`src/rtl/multicycle_control_unit.sv`:
```
// Multicycle RV32I control FSM: sequences fetch/decode/execute/memory/write-back
// over a shared ALU and memory port, with a memory-ready timeout and a sticky trap.
module multicycle_control_unit #(
  parameter int OP_CODE_WIDTH = 7,
  parameter int FUNCT3_WIDTH  = 3,
  parameter int FUNCT7_WIDTH  = 7,
  parameter int MEM_TIMEOUT   = 16
) (
  input  logic                     i_clk,
  input  logic                     i_reset,
  input  logic [OP_CODE_WIDTH-1:0] i_op_code,
  input  logic [FUNCT3_WIDTH-1:0]  i_funct3,
  input  logic [FUNCT7_WIDTH-1:0]  i_funct7,
  input  logic                     i_alu_zero_flag,
  input  logic                     i_mem_ready,
  output logic                     o_pc_wr_en,
  output logic                     o_ir_wr_en,
  output logic                     o_adr_sel,
  output logic                     o_mem_rd_en,
  output logic                     o_mem_wr_en,
  output logic                     o_reg_file_wr_en,
  output logic [1:0]               o_imm_sel,
  output logic [1:0]               o_alu_src_a_sel,
  output logic [1:0]               o_alu_src_b_sel,
  output logic [3:0]               o_alu_ctrl,
  output logic [1:0]               o_wb_result_sel,
  output logic                     o_instr_retired,
  output logic                     o_illegal_instr,
  output logic                     o_mem_fault
);

  localparam int CW = (MEM_TIMEOUT > 0) ? $clog2(MEM_TIMEOUT + 1) : 1;
  localparam logic [CW-1:0] LIMIT = (MEM_TIMEOUT > 0) ? CW'(MEM_TIMEOUT - 1) : '0;

  localparam logic [OP_CODE_WIDTH-1:0] OP_LOAD   = OP_CODE_WIDTH'(7'b0000011);
  localparam logic [OP_CODE_WIDTH-1:0] OP_STORE  = OP_CODE_WIDTH'(7'b0100011);
  localparam logic [OP_CODE_WIDTH-1:0] OP_R      = OP_CODE_WIDTH'(7'b0110011);
  localparam logic [OP_CODE_WIDTH-1:0] OP_I      = OP_CODE_WIDTH'(7'b0010011);
  localparam logic [OP_CODE_WIDTH-1:0] OP_BRANCH = OP_CODE_WIDTH'(7'b1100011);
  localparam logic [OP_CODE_WIDTH-1:0] OP_JAL    = OP_CODE_WIDTH'(7'b1101111);
  localparam logic [OP_CODE_WIDTH-1:0] OP_JALR   = OP_CODE_WIDTH'(7'b1100111);
  localparam logic [FUNCT3_WIDTH-1:0]  F3_BEQ    = FUNCT3_WIDTH'(0);
  localparam logic [FUNCT3_WIDTH-1:0]  F3_BNE    = FUNCT3_WIDTH'(1);

  localparam logic [1:0] IMM_I = 2'b00, IMM_S = 2'b01, IMM_B = 2'b10, IMM_J = 2'b11;
  localparam logic [1:0] A_PC = 2'b00, A_OLD_PC = 2'b01, A_RS1 = 2'b10;
  localparam logic [1:0] B_RS2 = 2'b00, B_IMM = 2'b01, B_FOUR = 2'b10;
  localparam logic [1:0] WB_MDR = 2'b00, WB_ALUOUT = 2'b01, WB_ALU = 2'b10;
  localparam logic [3:0] ALU_ADD = 4'd0, ALU_SUB = 4'd1, ALU_AND = 4'd2, ALU_OR = 4'd3,
                         ALU_XOR = 4'd4, ALU_SLT = 4'd5, ALU_SLTU = 4'd6, ALU_SLL = 4'd7,
                         ALU_SRL = 4'd8, ALU_SRA = 4'd9;

  typedef enum logic [3:0] {
    S_FETCH, S_DECODE, S_MEM_ADR, S_MEM_READ, S_MEM_WB, S_MEM_WRITE,
    S_EXEC_R, S_EXEC_I, S_ALU_WB, S_BRANCH, S_JALR, S_JAL, S_TRAP
  } state_t;

  state_t          r_state;
  state_t          w_next;
  logic            r_illegal;
  logic            r_mem_fault;
  logic            w_set_illegal;
  logic            w_set_fault;
  logic [CW-1:0]   r_wait_cnt;
  logic            w_waiting;
  logic            w_timeout;
  logic            w_unused;

  assign w_unused  = ^{i_funct7[FUNCT7_WIDTH-1:6], i_funct7[4:0]};
  assign w_waiting = (r_state == S_FETCH) || (r_state == S_MEM_READ) || (r_state == S_MEM_WRITE);
  assign w_timeout = (MEM_TIMEOUT != 0) && !i_mem_ready && (r_wait_cnt == LIMIT);

  // funct7[5] selects SUB only for R-type; SRA/SRAI honour it for both forms.
  function automatic logic [3:0] f_alu_op(input logic [2:0] f3, input logic alt, input logic is_r);
    case (f3)
      3'b000:  return (is_r && alt) ? ALU_SUB : ALU_ADD;
      3'b001:  return ALU_SLL;
      3'b010:  return ALU_SLT;
      3'b011:  return ALU_SLTU;
      3'b100:  return ALU_XOR;
      3'b101:  return alt ? ALU_SRA : ALU_SRL;
      3'b110:  return ALU_OR;
      default: return ALU_AND;
    endcase
  endfunction

  always_ff @(posedge i_clk) begin
    if (i_reset) begin
      r_state     <= S_FETCH;
      r_illegal   <= 1'b0;
      r_mem_fault <= 1'b0;
      r_wait_cnt  <= '0;
    end else begin
      r_state <= w_next;
      if (w_set_illegal) r_illegal   <= 1'b1;
      if (w_set_fault)   r_mem_fault <= 1'b1;
      // Any state change restarts the wait count, covering entry to every wait state.
      if (w_next != r_state)
        r_wait_cnt <= '0;
      else if (w_waiting && !i_mem_ready && (MEM_TIMEOUT != 0))
        r_wait_cnt <= r_wait_cnt + 1'b1;
    end
  end

  assign o_illegal_instr = r_illegal & ~i_reset;
  assign o_mem_fault     = r_mem_fault & ~i_reset;

  always_comb begin
    w_next           = r_state;
    w_set_illegal    = 1'b0;
    w_set_fault      = 1'b0;
    o_pc_wr_en       = 1'b0;
    o_ir_wr_en       = 1'b0;
    o_adr_sel        = 1'b0;
    o_mem_rd_en      = 1'b0;
    o_mem_wr_en      = 1'b0;
    o_reg_file_wr_en = 1'b0;
    o_imm_sel        = IMM_I;
    o_alu_src_a_sel  = A_PC;
    o_alu_src_b_sel  = B_RS2;
    o_alu_ctrl       = ALU_ADD;
    o_wb_result_sel  = WB_MDR;
    o_instr_retired  = 1'b0;
    if (!i_reset) begin
      case (r_state)
        S_FETCH: begin
          o_mem_rd_en     = 1'b1;
          o_alu_src_b_sel = B_FOUR;
          o_wb_result_sel = WB_ALU;
          if (i_mem_ready) begin
            o_ir_wr_en = 1'b1;
            o_pc_wr_en = 1'b1;
            w_next     = S_DECODE;
          end else if (w_timeout) begin
            w_next      = S_TRAP;
            w_set_fault = 1'b1;
          end
        end
        S_DECODE: begin
          o_alu_src_a_sel = A_OLD_PC;
          o_alu_src_b_sel = B_IMM;
          o_imm_sel       = (i_op_code == OP_JAL) ? IMM_J : IMM_B;
          if (i_op_code == OP_LOAD || i_op_code == OP_STORE)
            w_next = S_MEM_ADR;
          else if (i_op_code == OP_R)
            w_next = S_EXEC_R;
          else if (i_op_code == OP_I)
            w_next = S_EXEC_I;
          else if (i_op_code == OP_BRANCH && (i_funct3 == F3_BEQ || i_funct3 == F3_BNE))
            w_next = S_BRANCH;
          else if (i_op_code == OP_JAL)
            w_next = S_JAL;
          else if (i_op_code == OP_JALR && i_funct3 == F3_BEQ)
            w_next = S_JALR;
          else begin
            w_next        = S_TRAP;
            w_set_illegal = 1'b1;
          end
        end
        S_MEM_ADR: begin
          o_alu_src_a_sel = A_RS1;
          o_alu_src_b_sel = B_IMM;
          o_imm_sel       = (i_op_code == OP_STORE) ? IMM_S : IMM_I;
          w_next          = (i_op_code == OP_STORE) ? S_MEM_WRITE : S_MEM_READ;
        end
        S_MEM_READ: begin
          o_adr_sel   = 1'b1;
          o_mem_rd_en = 1'b1;
          if (i_mem_ready)
            w_next = S_MEM_WB;
          else if (w_timeout) begin
            w_next      = S_TRAP;
            w_set_fault = 1'b1;
          end
        end
        S_MEM_WB: begin
          o_reg_file_wr_en = 1'b1;
          o_wb_result_sel  = WB_MDR;
          o_instr_retired  = 1'b1;
          w_next           = S_FETCH;
        end
        S_MEM_WRITE: begin
          o_adr_sel   = 1'b1;
          o_mem_wr_en = 1'b1;
          if (i_mem_ready) begin
            o_instr_retired = 1'b1;
            w_next          = S_FETCH;
          end else if (w_timeout) begin
            w_next      = S_TRAP;
            w_set_fault = 1'b1;
          end
        end
        S_EXEC_R: begin
          o_alu_src_a_sel = A_RS1;
          o_alu_src_b_sel = B_RS2;
          o_alu_ctrl      = f_alu_op(i_funct3[2:0], i_funct7[5], 1'b1);
          w_next          = S_ALU_WB;
        end
        S_EXEC_I: begin
          o_alu_src_a_sel = A_RS1;
          o_alu_src_b_sel = B_IMM;
          o_imm_sel       = IMM_I;
          o_alu_ctrl      = f_alu_op(i_funct3[2:0], i_funct7[5], 1'b0);
          w_next          = S_ALU_WB;
        end
        S_ALU_WB: begin
          o_reg_file_wr_en = 1'b1;
          o_wb_result_sel  = WB_ALUOUT;
          o_instr_retired  = 1'b1;
          w_next           = S_FETCH;
        end
        S_BRANCH: begin
          o_alu_src_a_sel = A_RS1;
          o_alu_src_b_sel = B_RS2;
          o_alu_ctrl      = ALU_SUB;
          o_wb_result_sel = WB_ALUOUT;
          o_pc_wr_en      = (i_funct3 == F3_BEQ) ? i_alu_zero_flag : ~i_alu_zero_flag;
          o_instr_retired = 1'b1;
          w_next          = S_FETCH;
        end
        S_JALR: begin
          o_alu_src_a_sel = A_RS1;
          o_alu_src_b_sel = B_IMM;
          o_imm_sel       = IMM_I;
          w_next          = S_JAL;
        end
        S_JAL: begin
          o_alu_src_a_sel = A_OLD_PC;
          o_alu_src_b_sel = B_FOUR;
          o_wb_result_sel = WB_ALUOUT;
          o_pc_wr_en      = 1'b1;
          w_next          = S_ALU_WB;
        end
        default: w_next = S_TRAP;
      endcase
    end
  end

endmodule
```
`config.mk`:
```
export PLATFORM = ihp-sg13g2
export DESIGN_NAME = multicycle_control_unit
export DESIGN_NICKNAME = d
export VERILOG_FILES = /design/src/rtl/multicycle_control_unit.sv
export SDC_FILE = /design/constraint.sdc
export NUM_CORES = 1
export LEC_CHECK = 0
export ABC_AREA = 1
export BUFFER_PORTS_ARGS = -buffer_cell sg13g2_buf_2
export CAP_MARGIN = 10
export CORE_MARGIN = 22
export CORE_UTILIZATION = 46
export DETAILED_ROUTE_END_ITERATION = 10
export PLACE_DENSITY = 0.72
export SLEW_MARGIN = 10
export SYNTH_ARGS = -nofsm -noshare
export SYNTH_HDL_FRONTEND = slang
export SYNTH_SLANG_ARGS = --single-unit
```
`constraint.sdc`:
```
create_clock -name i_clk -period 1.29 [get_ports i_clk]
set_input_delay 0.129 -clock i_clk [delete_from_list [all_inputs] [get_ports i_clk]]
set_output_delay 0.129 -clock i_clk [all_outputs]
set_load 0.01 [all_outputs]
```
==> results of run 1 <==
==> layout make-up <==
cell class,instances,share of cell area (%)
clock buffer,3,0.992
timing repair buffer,52,16.8
sequential,11,19.9
multi-input combinational,153,52.1
inverter,31,7.08
tie,11,2.91
clock inverter,1,0.198
==> cell families (layout without fill, tap and decap cells) <==
family | count (synthesis) | in the layout
buf+inv | 33 | 87
other cells | 1 | 11
flops | 11 | 11
simple gates | 127 | 127
xor+xnor | 3 | 3
compound gates | 23 | 23
==> layer usage <==
metal / up-vias / GRT usage, % / wire [um]
Metal3: 18 / 8.97 / 2130
Metal5: - / 0 / 0
Metal1: 750 / - / -
Metal2: 568 / 12.4 / 2530
Metal4: 0 / 0 / 83
==> per-stage QoR <==
| step | setup TNS (ps) | cells | util [%] | setup slack, ps |
|---|---|---|---|---|
| 6_report | 0 | 262 | 63.1 | 40.2 |
| 2_1_floorplan | 0 | 208 | - | 227 |
| 4_1_cts | 0 | 255 | 60.3 | 21.2 |
| 5_1_grt | -167 | 262 | 63.1 | -56.6 |
| 3_5_place_dp | 0 | 251 | 59.4 | 53.7 |
| 3_3_place_gp | 0 | 251 | 59.4 | 61.8 |
==> state kept, by name (all words and copies together), names as in the netlist <==
register     cells
r_wait_cnt       5
r_state          4
r_illegal        1
r_mem_fault      1
==> cells in the final DEF, fill, tap and decap left out, types with 2 or more instances in the layout <==
| cell type | instances |
|---|---|
| buf_2 | 40 |
| nand2_1 | 32 |
| inv_1 | 24 |
| nor2_1 | 21 |
| nand3_1 | 19 |
| buf_1 | 14 |
| nor2_2 | 13 |
| tiehi | 11 |
| nand2_2 | 10 |
| a21oi_1 | 10 |
| nor3_2 | 8 |
| o21ai_1 | 8 |
| nor3_1 | 8 |
| dfrbpq_1 | 7 |
| nor2b_1 | 6 |
| nand2b_1 | 6 |
| inv_2 | 5 |
| dfrbpq_2 | 4 |
| inv_4 | 3 |
| a21oi_2 | 3 |
| and2_1 | 3 |
| xnor2_1 | 2 |
==> worst min-delay path by stage <==
stage | startpoint | to | slack (ps) | depth (start not counted)
6_report | i_reset | r_state[3] | 260 | 3
5_1_grt | i_reset | r_state[1] | 280 | 3
4_1_cts | i_reset | r_state[3] | 250 | 3
3_5_place_dp | r_mem_fault | r_mem_fault | 290 | 2
3_3_place_gp | r_mem_fault | r_mem_fault | 290 | 2
2_1_floorplan | r_mem_fault | r_mem_fault | 280 | 2
==> what timing repair did <==
| action | CTS | global route |
|---|---|---|
| gates resized for setup | 1 | 15 |
| gates cloned | 0 | 0 |
| pin swaps | 0 | 9 |
| endpoints found under the hold margin | 0 | 0 |
| endpoints found under the setup margin | 1 | 12 |
| setup buffers | 0 | 7 |
==> critical path, stage by stage (launching register included) <==
cell and delay (ps):
dfrbpq_2 220, inv_4 40, nand2_2 90, nor2_2 110, inv_2 50, nor2_2 40, nand3_1 130, nand2b_1 80
nor3_2 50, nor2_2 70, nand2_2 130, nor3_2 110
==> power groups by stage <==
stage               logic (mW)  registers (mW)  clock network (mW)
finish                   0.212           0.483               0.114
global route             0.235           0.483               0.129
CTS                      0.195           0.480               0.119
detailed placement       0.194           0.488                   0
global placement         0.193           0.488                   0
floorplan                0.120           0.488                   0
==> key figures, run 1 <==
Setup path
  • Setup crit start: r_state[3]
  • Nature of the critical path startpoint: flop
  • Reg2Reg Depth: 11
  • Reg2reg start: r_state[3]
  • Reg2reg end: r_wait_cnt[3]
  • Worst setup EP type: flop
  • Crit path kind: flop to flop
  • Crit path max fanout: 5
  • Critical Path End: r_wait_cnt[3]
  • Arrival time worst endpoint: between 1000 and 1500 ps
  • Internal reg-to-reg setup slack: between 40 and 50 ps
  • Critical Path RT: around 1300 ps

Power and ir drop
  • Logic pwr share: a little over a quarter
  • Total power: approximately 0.81 mW
  • Reg power frac: between 50% and 60%
  • Switch share: approximately 25%
  • Cell Int Power: 0.607 mW
  • PD cells: just under 300 nW/um2
  • LEAKAGE: between 100 and 150 nW
  • Switch Pwr: a little over 0.2 mW
  • Clock power frac: about 14%
  • Worst ir drop on vdd: around 2400 uV

STA
  • Worst-Margin Slew: between 200 and 250 ps
  • Hold WS: 261 ps
  • Fmax: between 800 and 900 MHz
  • Unrepaired setup endpoints after global routing: true
  • Worst rel slew slack: about nine tenths
  • Clock skew: between 2 and 2.5 ps
  • Min cycle time layout: 1250 ps
  • Slew Viols, Final: 0
  • Final setup violation count: 0
  • Max-fanout violation count: 0
  • Final clock period utilization by the worst path: a little over nine tenths
  • Final Hold Viols: 0

Floorplanning
  • Initial Utilization: between 40% and 50%
  • Tapcells: 0
  • Rows: 17
  • Full die area: about 13000 um2
  • Width of the die: 112 um
  • Die Y: around 110 um
  • I/O pin total: 42
  • Core Region: about 4300 um2

Cells and area
  • Fillers: ~270
  • Register Area: between 500 and 600 um2
  • Area delta synth->final: 28.6%
  • Share of layout cells above drive strength 1: 33.2%
  • Fin area: roughly 2700 um2
  • Diode count: 0
  • Final #Nets: 284
  • Area of the multi-input gates: approximately 1400 um2

Synth
  • Synth top area cells: dfrbpq_1 25%, nand2_1 11%, nand3_1 8.1%
  • Register area share after synthesis: between 20 and 30%
  • Cell Area, Synth: about 2100 um2
  • Synth top area share: approximately 25%
  • Synth cell types: 25
  • Largest family of logic cells by synthesized area: simple AND/OR/NAND/NOR gates
  • Post-synthesis mux area share: 0%
  • Top cells by count, synth: 33 x nand2_1, 23 x inv_1, 23 x nor2_1
  • Yosys warns: 1
  • Most frequent cell after synthesis: nand2_1
  • Mapped Cells: ~200
  • Mean Syn Cell Area: 10.8 um2
  • #FFs+latches synth: 11
  • Ys flop type: dfrbpq_1
  • Xor and xnor area share after synthesis: ~2.0%
  • Simple-gate share of the synthesized area: around half
  • Compound-gate portion of the synthesized area: around a tenth
  • Synth area leader: dfrbpq_1

Global route
  • First-pass GRT wire length: 7.57 mm
  • Largest net degree at the start of global routing: 9
  • Vias in the first global route: approximately 1400
  • Antenna violations before repair: 0
  • GRT Total Usage: 5.25%
  • GR Overflow Total: 0

Status
  • Status: finished clean

Route
  • Router iterations before antenna repair: 4
  • Vias per std cell: 5.10
  • Post-route DRC: 0
  • DR iter-0 viols: 50
  • Vias after detailed routing: 1336
  • Routed len/inst: between 15 and 20 um
  • Routed Antenna Nets: 0
  • Final wirelength: 4.74 mm

Clocking
  • CTS Sinks: 11
  • CTS Hold Bufs: 0
  • Clk root buf: buf_2
  • Clock latency at the later pin of the worst-skew pair: between 150 and 200 ps
  • Clock transition at the registers of the reported paths: ~60 ps
  • H-tree depth: 1
  • CTS buffer count: 3
  • Clock Tree Buf Depth: 2
  • CTS tree: done

Placement
  • DPL Wire Length: ~3.9 mm
  • GP Congestion: slightly above 0.5
  • PortBufs: 35
  • Placed Area: between 2000 and 3000 um2

Min path
  • Hold Crit Class: input pin to flop

Run
  • Max_cap viols: 0
(Power assumes the default switching activity.)
==> run 2: changes to the inputs <==
--- a/config.mk
+++ b/config.mk
@@ -9,9 +9,9 @@
 export BUFFER_PORTS_ARGS = -buffer_cell sg13g2_buf_2
 export CAP_MARGIN = 10
 export CORE_MARGIN = 22
-export CORE_UTILIZATION = 46
+export CORE_UTILIZATION = 53
 export DETAILED_ROUTE_END_ITERATION = 10
-export PLACE_DENSITY = 0.72
+export PLACE_DENSITY = 0.81
 export SLEW_MARGIN = 10
 export SYNTH_ARGS = -nofsm -noshare
 export SYNTH_HDL_FRONTEND = slang
==> run 2 against run 1 <==
- clock power increased by 5%
- final cell count decreased by 3.1%
- critical path depth unchanged
- via count decreased by 1.6%
- clock skew increased by 0.76 ps
- global-route usage increased by 0.67 points
- hold slack improved by 12 ps
- utilization increased by 5.5 points
- die area decreased by 8.1%
- flip-flop and latch count unchanged
- setup slack improved by 22 ps
- critical path type unchanged
- largest cell class unchanged
- largest power group unchanged
- highest routed layer unchanged
==> key figures, run 2 (synthesis results as in run 1) <==
Placement
  • DPL Wire Length: 3.86 mm
  • GP Congestion: around 0.48
  • Setup Slack @ Placement: approximately 25 ps
  • PortBufs: 35

Floorplanning
  • Initial Utilization: between 50% and 60%
  • I/O pin total: 42
  • Width of the die: 107 um
  • Rows: 16
  • Tapcells: 0
  • Die Y: approximately 110 um
  • Full die area: approximately 12000 um2
  • Core Region: approximately 3800 um2

Setup path
  • Crit path max fanout: 7
  • Worst setup EP type: flop
  • Critical Path RT: between 1000 and 1500 ps
  • Nature of the critical path startpoint: flop
  • Arrival time worst endpoint: 1260 ps
  • Crit path kind: flop to flop
  • Internal reg-to-reg setup slack: about 62 ps
  • Reg2Reg Depth: 11
  • Reg2reg end: r_wait_cnt[3]
  • Reg2reg start: r_state[2]

Power and ir drop
  • PD cells: approximately 300 nW/um2
  • Worst ir drop on vdd: roughly 2300 uV
  • Total power: roughly 0.8 mW
  • LEAKAGE: 85.2 nW

Cells and area
  • Area delta synth->final: 23.1%
  • Top register by number of flip-flops: r_wait_cnt
  • Max reg flops: 5
  • Final #Nets: between 200 and 300
  • Diode count: 0
  • Share of layout cells above drive strength 1: a little under a third
  • Most common cell after layout, fill and taps aside: buf_2
  • Commonest cells after routing, fill and taps aside: 39 x buf_2, 32 x nand2_1, 23 x inv_1, 23 x nor2_1, 19 x nand3_1
  • Biggest regs: r_wait_cnt (5), r_state (4)

Clocking
  • H-tree depth: 1
  • CTS buffer count: 3
  • Clock transition at the registers of the reported paths: 60 ps
  • Clk root buf: buf_2
  • Clock Tree Buf Depth: 2
  • CTS tree: done
  • CTS Sinks: 11
  • Clock latency at the later pin of the worst-skew pair: ~170 ps

Global route
  • GR Overflow Total: 0
  • Vias in the first global route: between 1000 and 1500
  • Antenna violations before repair: 0
  • Largest net degree at the start of global routing: 9
  • GRT Total Usage: around 5.9%
  • First-pass GRT wire length: 7.44 mm

Route
  • Routed Antenna Nets: 0
  • Vias after detailed routing: 1314
  • Final wirelength: between 4 and 5 mm
  • Router iterations before antenna repair: 4
  • Post-route DRC: 0
  • Vias per std cell: 5.17
  • Routed len/inst: about 18 um
  • DR iter-0 viols: 39

Min path
  • Hold Crit Class: input pin to flop
  • Hold Path Sink: r_state[3]
  • Hold Path Origin: i_reset
  • WHS Path Cells: 3

STA
  • Worst-Margin Slew: between 150 and 200 ps
  • PnR worst setup slack: 62.1 ps
  • Fmax: roughly 800 MHz
  • Final clock period utilization by the worst path: 95.2%
  • Slew Viols, Final: 0
  • Clock skew: approximately 2.9 ps
  • Final Hold Viols: 0
  • Hold WS: 273 ps
  • Worst rel slew slack: between 90% and 100%
  • Min cycle time layout: approximately 1200 ps
  • Max-fanout violation count: 0
  • Final setup violation count: 0
  • Unrepaired setup endpoints after global routing: true

Run
  • Max_cap viols: 0

Status
  • Status: finished clean
[run 2: cell count changes in the layout (fill, tap and decap cells not counted)]
| cell | before | now |
|---|---|---|
| nor3_1 | 8 | 12 |
| buf_2 | 40 | 39 |
| nor3_2 | 8 | 4 |
| nor2_2 | 13 | 11 |
| a21oi_1 | 10 | 11 |
| buf_1 | 14 | 8 |
| inv_1 | 24 | 23 |
| buf_8 | 1 | 0 |
| a21oi_2 | 3 | 2 |
| inv_2 | 5 | 6 |
| nor2_1 | 21 | 23 |
[run 2: final cells by class]
| cell class | count | area [um2] |
|---|---|---|
| multi-input combinational | 153 | 1390 |
| fill | 218 | 1200 |
| sequential | 11 | 546 |
| timing repair buffer | 44 | 385 |
| inverter | 31 | 196 |
| tie | 11 | 79.8 |
| clock buffer | 3 | 27.2 |
| clock inverter | 1 | 5.44 |
[run 2: report_power, final]
group	total (mW)	internal, mW	switching [mW]
Combinational	0.190	0.0740	0.115
Sequential	0.485	0.474	0.0110
Clock	0.120	0.0488	0.0715
[run 2: worst max path at each step]
| stage | startpoint | endpoint | cells past startpoint |
|---|---|---|---|
| floorplan | r_state[2] | r_wait_cnt[0] | 11 |
| global placement | r_state[2] | r_wait_cnt[3] | 11 |
| detailed placement | r_state[2] | r_wait_cnt[4] | 11 |
| CTS | r_state[0] | r_wait_cnt[4] | 10 |
| global route | r_state[2] | r_wait_cnt[3] | 11 |
| finish | r_state[2] | r_wait_cnt[3] | 11 |
[run 2: through the flow]
step / instances / setup TNS [ps] / util, % / instance area, um2
floorplan: 208 / 0 / - / 2210
global placement: 246 / 0 / 66.1 / 2530
detailed placement: 246 / 0 / 66.1 / 2530
CTS: 250 / 0 / 67.0 / 2570
global route: 254 / -128 / 68.6 / 2630
finish: 254 / 0 / 68.6 / 2630
[run 2: critical path, stage by stage, from the launching register on]
cell	delay, ps
dfrbpq_2	250
inv_4	40
nand2_2	100
nor2_2	110
nand2_2	70
nand2_2	60
o21ai_1	90
nand2_1	70
nand2_2	50
a21oi_2	70
nand2_2	100
nor3_1	100
[run 2: routing by layer]
| metal | share of wire, % | vias to the layer above | wire length (um) | track usage (%) |
|---|---|---|---|---|
| Metal1 | - | 734 | - | - |
| Metal2 | 52 | 561 | 2340 | 14.5 |
| Metal3 | 46 | 19 | 2090 | 9.75 |
| Metal4 | 2.3 | 0 | 103 | 0 |
| Metal5 | 0 | - | 0 | 0 |
[run 2: what timing repair did]
| action | in CTS | in global routing |
|---|---|---|
| pin swaps | 0 | 2 |
| resized for setup | 1 | 8 |
| setup buffers | 0 | 4 |
| setup endpoints to repair | 2 | 12 |
| hold buffers | 0 | 0 |
==> run 3: changes to the inputs <==
--- a/config.mk
+++ b/config.mk
@@ -12,6 +12,7 @@
 export CORE_UTILIZATION = 53
 export DETAILED_ROUTE_END_ITERATION = 10
 export PLACE_DENSITY = 0.81
+export REMOVE_ABC_BUFFERS = 1
 export SLEW_MARGIN = 10
 export SYNTH_ARGS = -nofsm -noshare
 export SYNTH_HDL_FRONTEND = slang
==> run 3 against run 2 <==
- final cell count is 0.39% higher
- register-to-register slack worse by 40 ps
- die area stayed put
- non-clock buffer count is 1 higher
- first-iteration DRC count is 64% higher
- via count hardly changed
- largest power group unchanged
==> key figures, run 3 (synthesis results as in run 1) <==
Cells and area
  • Max reg flops: 5
  • Commonest cells after routing, fill and taps aside: 39 x buf_2, 33 x nand2_1, 23 x inv_1, 20 x nor2_1, 19 x nand3_1
  • Most common cell after layout, fill and taps aside: buf_2
  • Fin area: between 2000 and 3000 um2
  • Biggest regs: r_wait_cnt (5), r_state (4)
  • Area delta synth->final: 23.8%
  • Final #Nets: roughly 280
  • Diode count: 0
  • Top register by number of flip-flops: r_wait_cnt
  • Share of layout cells above drive strength 1: around a third

Route
  • Post-route DRC: 0
  • Router iterations before antenna repair: 4
  • Vias per std cell: 5.16
  • DR iter-0 viols: 64
  • Routed len/inst: ~19 um
  • Final wirelength: about 5 mm
  • Routed Antenna Nets: 0
  • Vias after detailed routing: 1315

Power and ir drop
  • Switch share: 25.9%
  • Reg power frac: between 50 and 60%
  • Switch Pwr: approximately 0.21 mW
  • Total power: around 0.81 mW
  • Worst ir drop on vdd: 3820 uV
  • Clock power frac: 15.7%
  • Cell Int Power: 0.598 mW
  • Logic pwr share: between 20% and 30%
  • LEAKAGE: 81.9 nW
  • PD cells: just over 300 nW/um2

Clocking
  • Clock latency at the later pin of the worst-skew pair: roughly 170 ps
  • CTS Sinks: 11
  • Clock Tree Buf Depth: 2
  • H-tree depth: 1
  • CTS buffer count: 3
  • Clk root buf: buf_2
  • CTS tree: done
  • Clock transition at the registers of the reported paths: around 70 ps

STA
  • Slew Viols, Final: 0
  • Clock skew: between 2 and 3 ps
  • Worst-Margin Slew: between 200 and 300 ps
  • Worst rel slew slack: around 90%
  • Fmax: 788 MHz
  • Unrepaired setup endpoints after global routing: true
  • Min cycle time layout: approximately 1300 ps
  • Final Hold Viols: 0
  • Final setup violation count: 0
  • Final clock period utilization by the worst path: ~98%
  • Max-fanout violation count: 0

Setup path
  • Critical Path RT: 1330 ps
  • Arrival time worst endpoint: about 1300 ps
  • Nature of the critical path startpoint: flop
  • Crit path max fanout: 5
  • Crit path kind: flop to flop
  • Worst setup EP type: flop

Placement
  • PortBufs: 35
  • GP Congestion: 0.474
  • Placed Area: roughly 2500 um2
  • DPL Wire Length: between 4 and 5 mm

Run
  • Max_cap viols: 0

Floorplanning
  • Full die area: 11500 um2
  • Initial Utilization: a little under three fifths
  • Width of the die: 107 um
  • I/O pin total: 42
  • Rows: 16
  • Tapcells: 0
  • Core Region: 3830 um2
  • Die Y: approximately 110 um

Global route
  • GR Overflow Total: 0
  • GRT Total Usage: 5.98%
  • Antenna violations before repair: 0
  • First-pass GRT wire length: roughly 7.5 mm
  • Vias in the first global route: between 1000 and 1500
  • Largest net degree at the start of global routing: 8

Min path
  • Hold Crit Class: input pin to flop

Status
  • Status: finished clean
==> run 3: cell types whose count changed in the layout (fill, tap and decap cells not counted) <==
| cell | delta |
|---|---|
| nand2_2 | -1 |
| nand2_1 | +1 |
| buf_1 | +1 |
| nor2_1 | -3 |
| nor2_2 | +3 |
==> run 3: power by group through the flow <==
stage	Combinational, mW	Clock, mW	Sequential (mW)
after floorplan	0.114	0	0.488
after global placement	0.180	0	0.489
after detailed placement	0.184	0	0.489
after CTS	0.185	0.129	0.480
after global routing	0.218	0.143	0.483
final	0.196	0.126	0.483
==> run 3: final timing paths <==
kind | start | endpoint | slack (ps) | cells after the start
worst max-delay path | r_wait_cnt[3] | r_wait_cnt[4] | 20 | 10
worst min-delay path | i_reset | r_mem_fault | 280 | 3
worst max register to register | r_wait_cnt[3] | r_wait_cnt[4] | 20 | 10
worst min register to register | r_mem_fault | r_mem_fault | 310 | 2
==> run 3: final cells by class <==
cell class	count	area [um2]
flip-flops and latches	11	546
clock buffers	3	27.2
fillers	232	1190
repair buffers	45	392
inverters	31	196
tie cells	11	79.8
multi-input cells	153	1400
clock inverters	1	5.44
==> run 3: critical path, stage by stage (launching register included) <==
cell and delay (ps):
dfrbpq_1 220, nand3_1 110, nor2_2 110, buf_1 110
nor3_1 40, nor2_1 130, nand2b_1 120, nor3_2 40
nor2_2 60, nand2_2 110, nor3_1 90
==> run 3: repair_timing <==
action,4_1_cts,5_1_grt
endpoints found under the hold margin,0,0
hold buffers,0,0
resized for setup,0,11
setup buffers,0,5
endpoints found under the setup margin,0,13
==> run 3: layer usage <==
metal   vias up  wire, um  GRT usage, %
Metal1      740         -             -
Metal2      557      2700          15.2
Metal3       18      2140          9.49
Metal4        0        66             0
Metal5        -         0             0
==> run 3: metrics by stage <==
step	setup slack [ps]	utilization (%)	TNS, ps	std cells	hold WS [ps]
finish	20.5	68.9	0	255	279
global route	-101	68.9	-516	255	274
CTS	9.96	66.9	0	250	258
detailed placement	37.4	66.1	0	246	296
global placement	82.3	66.1	0	246	295
floorplan	227	-	0	206	182
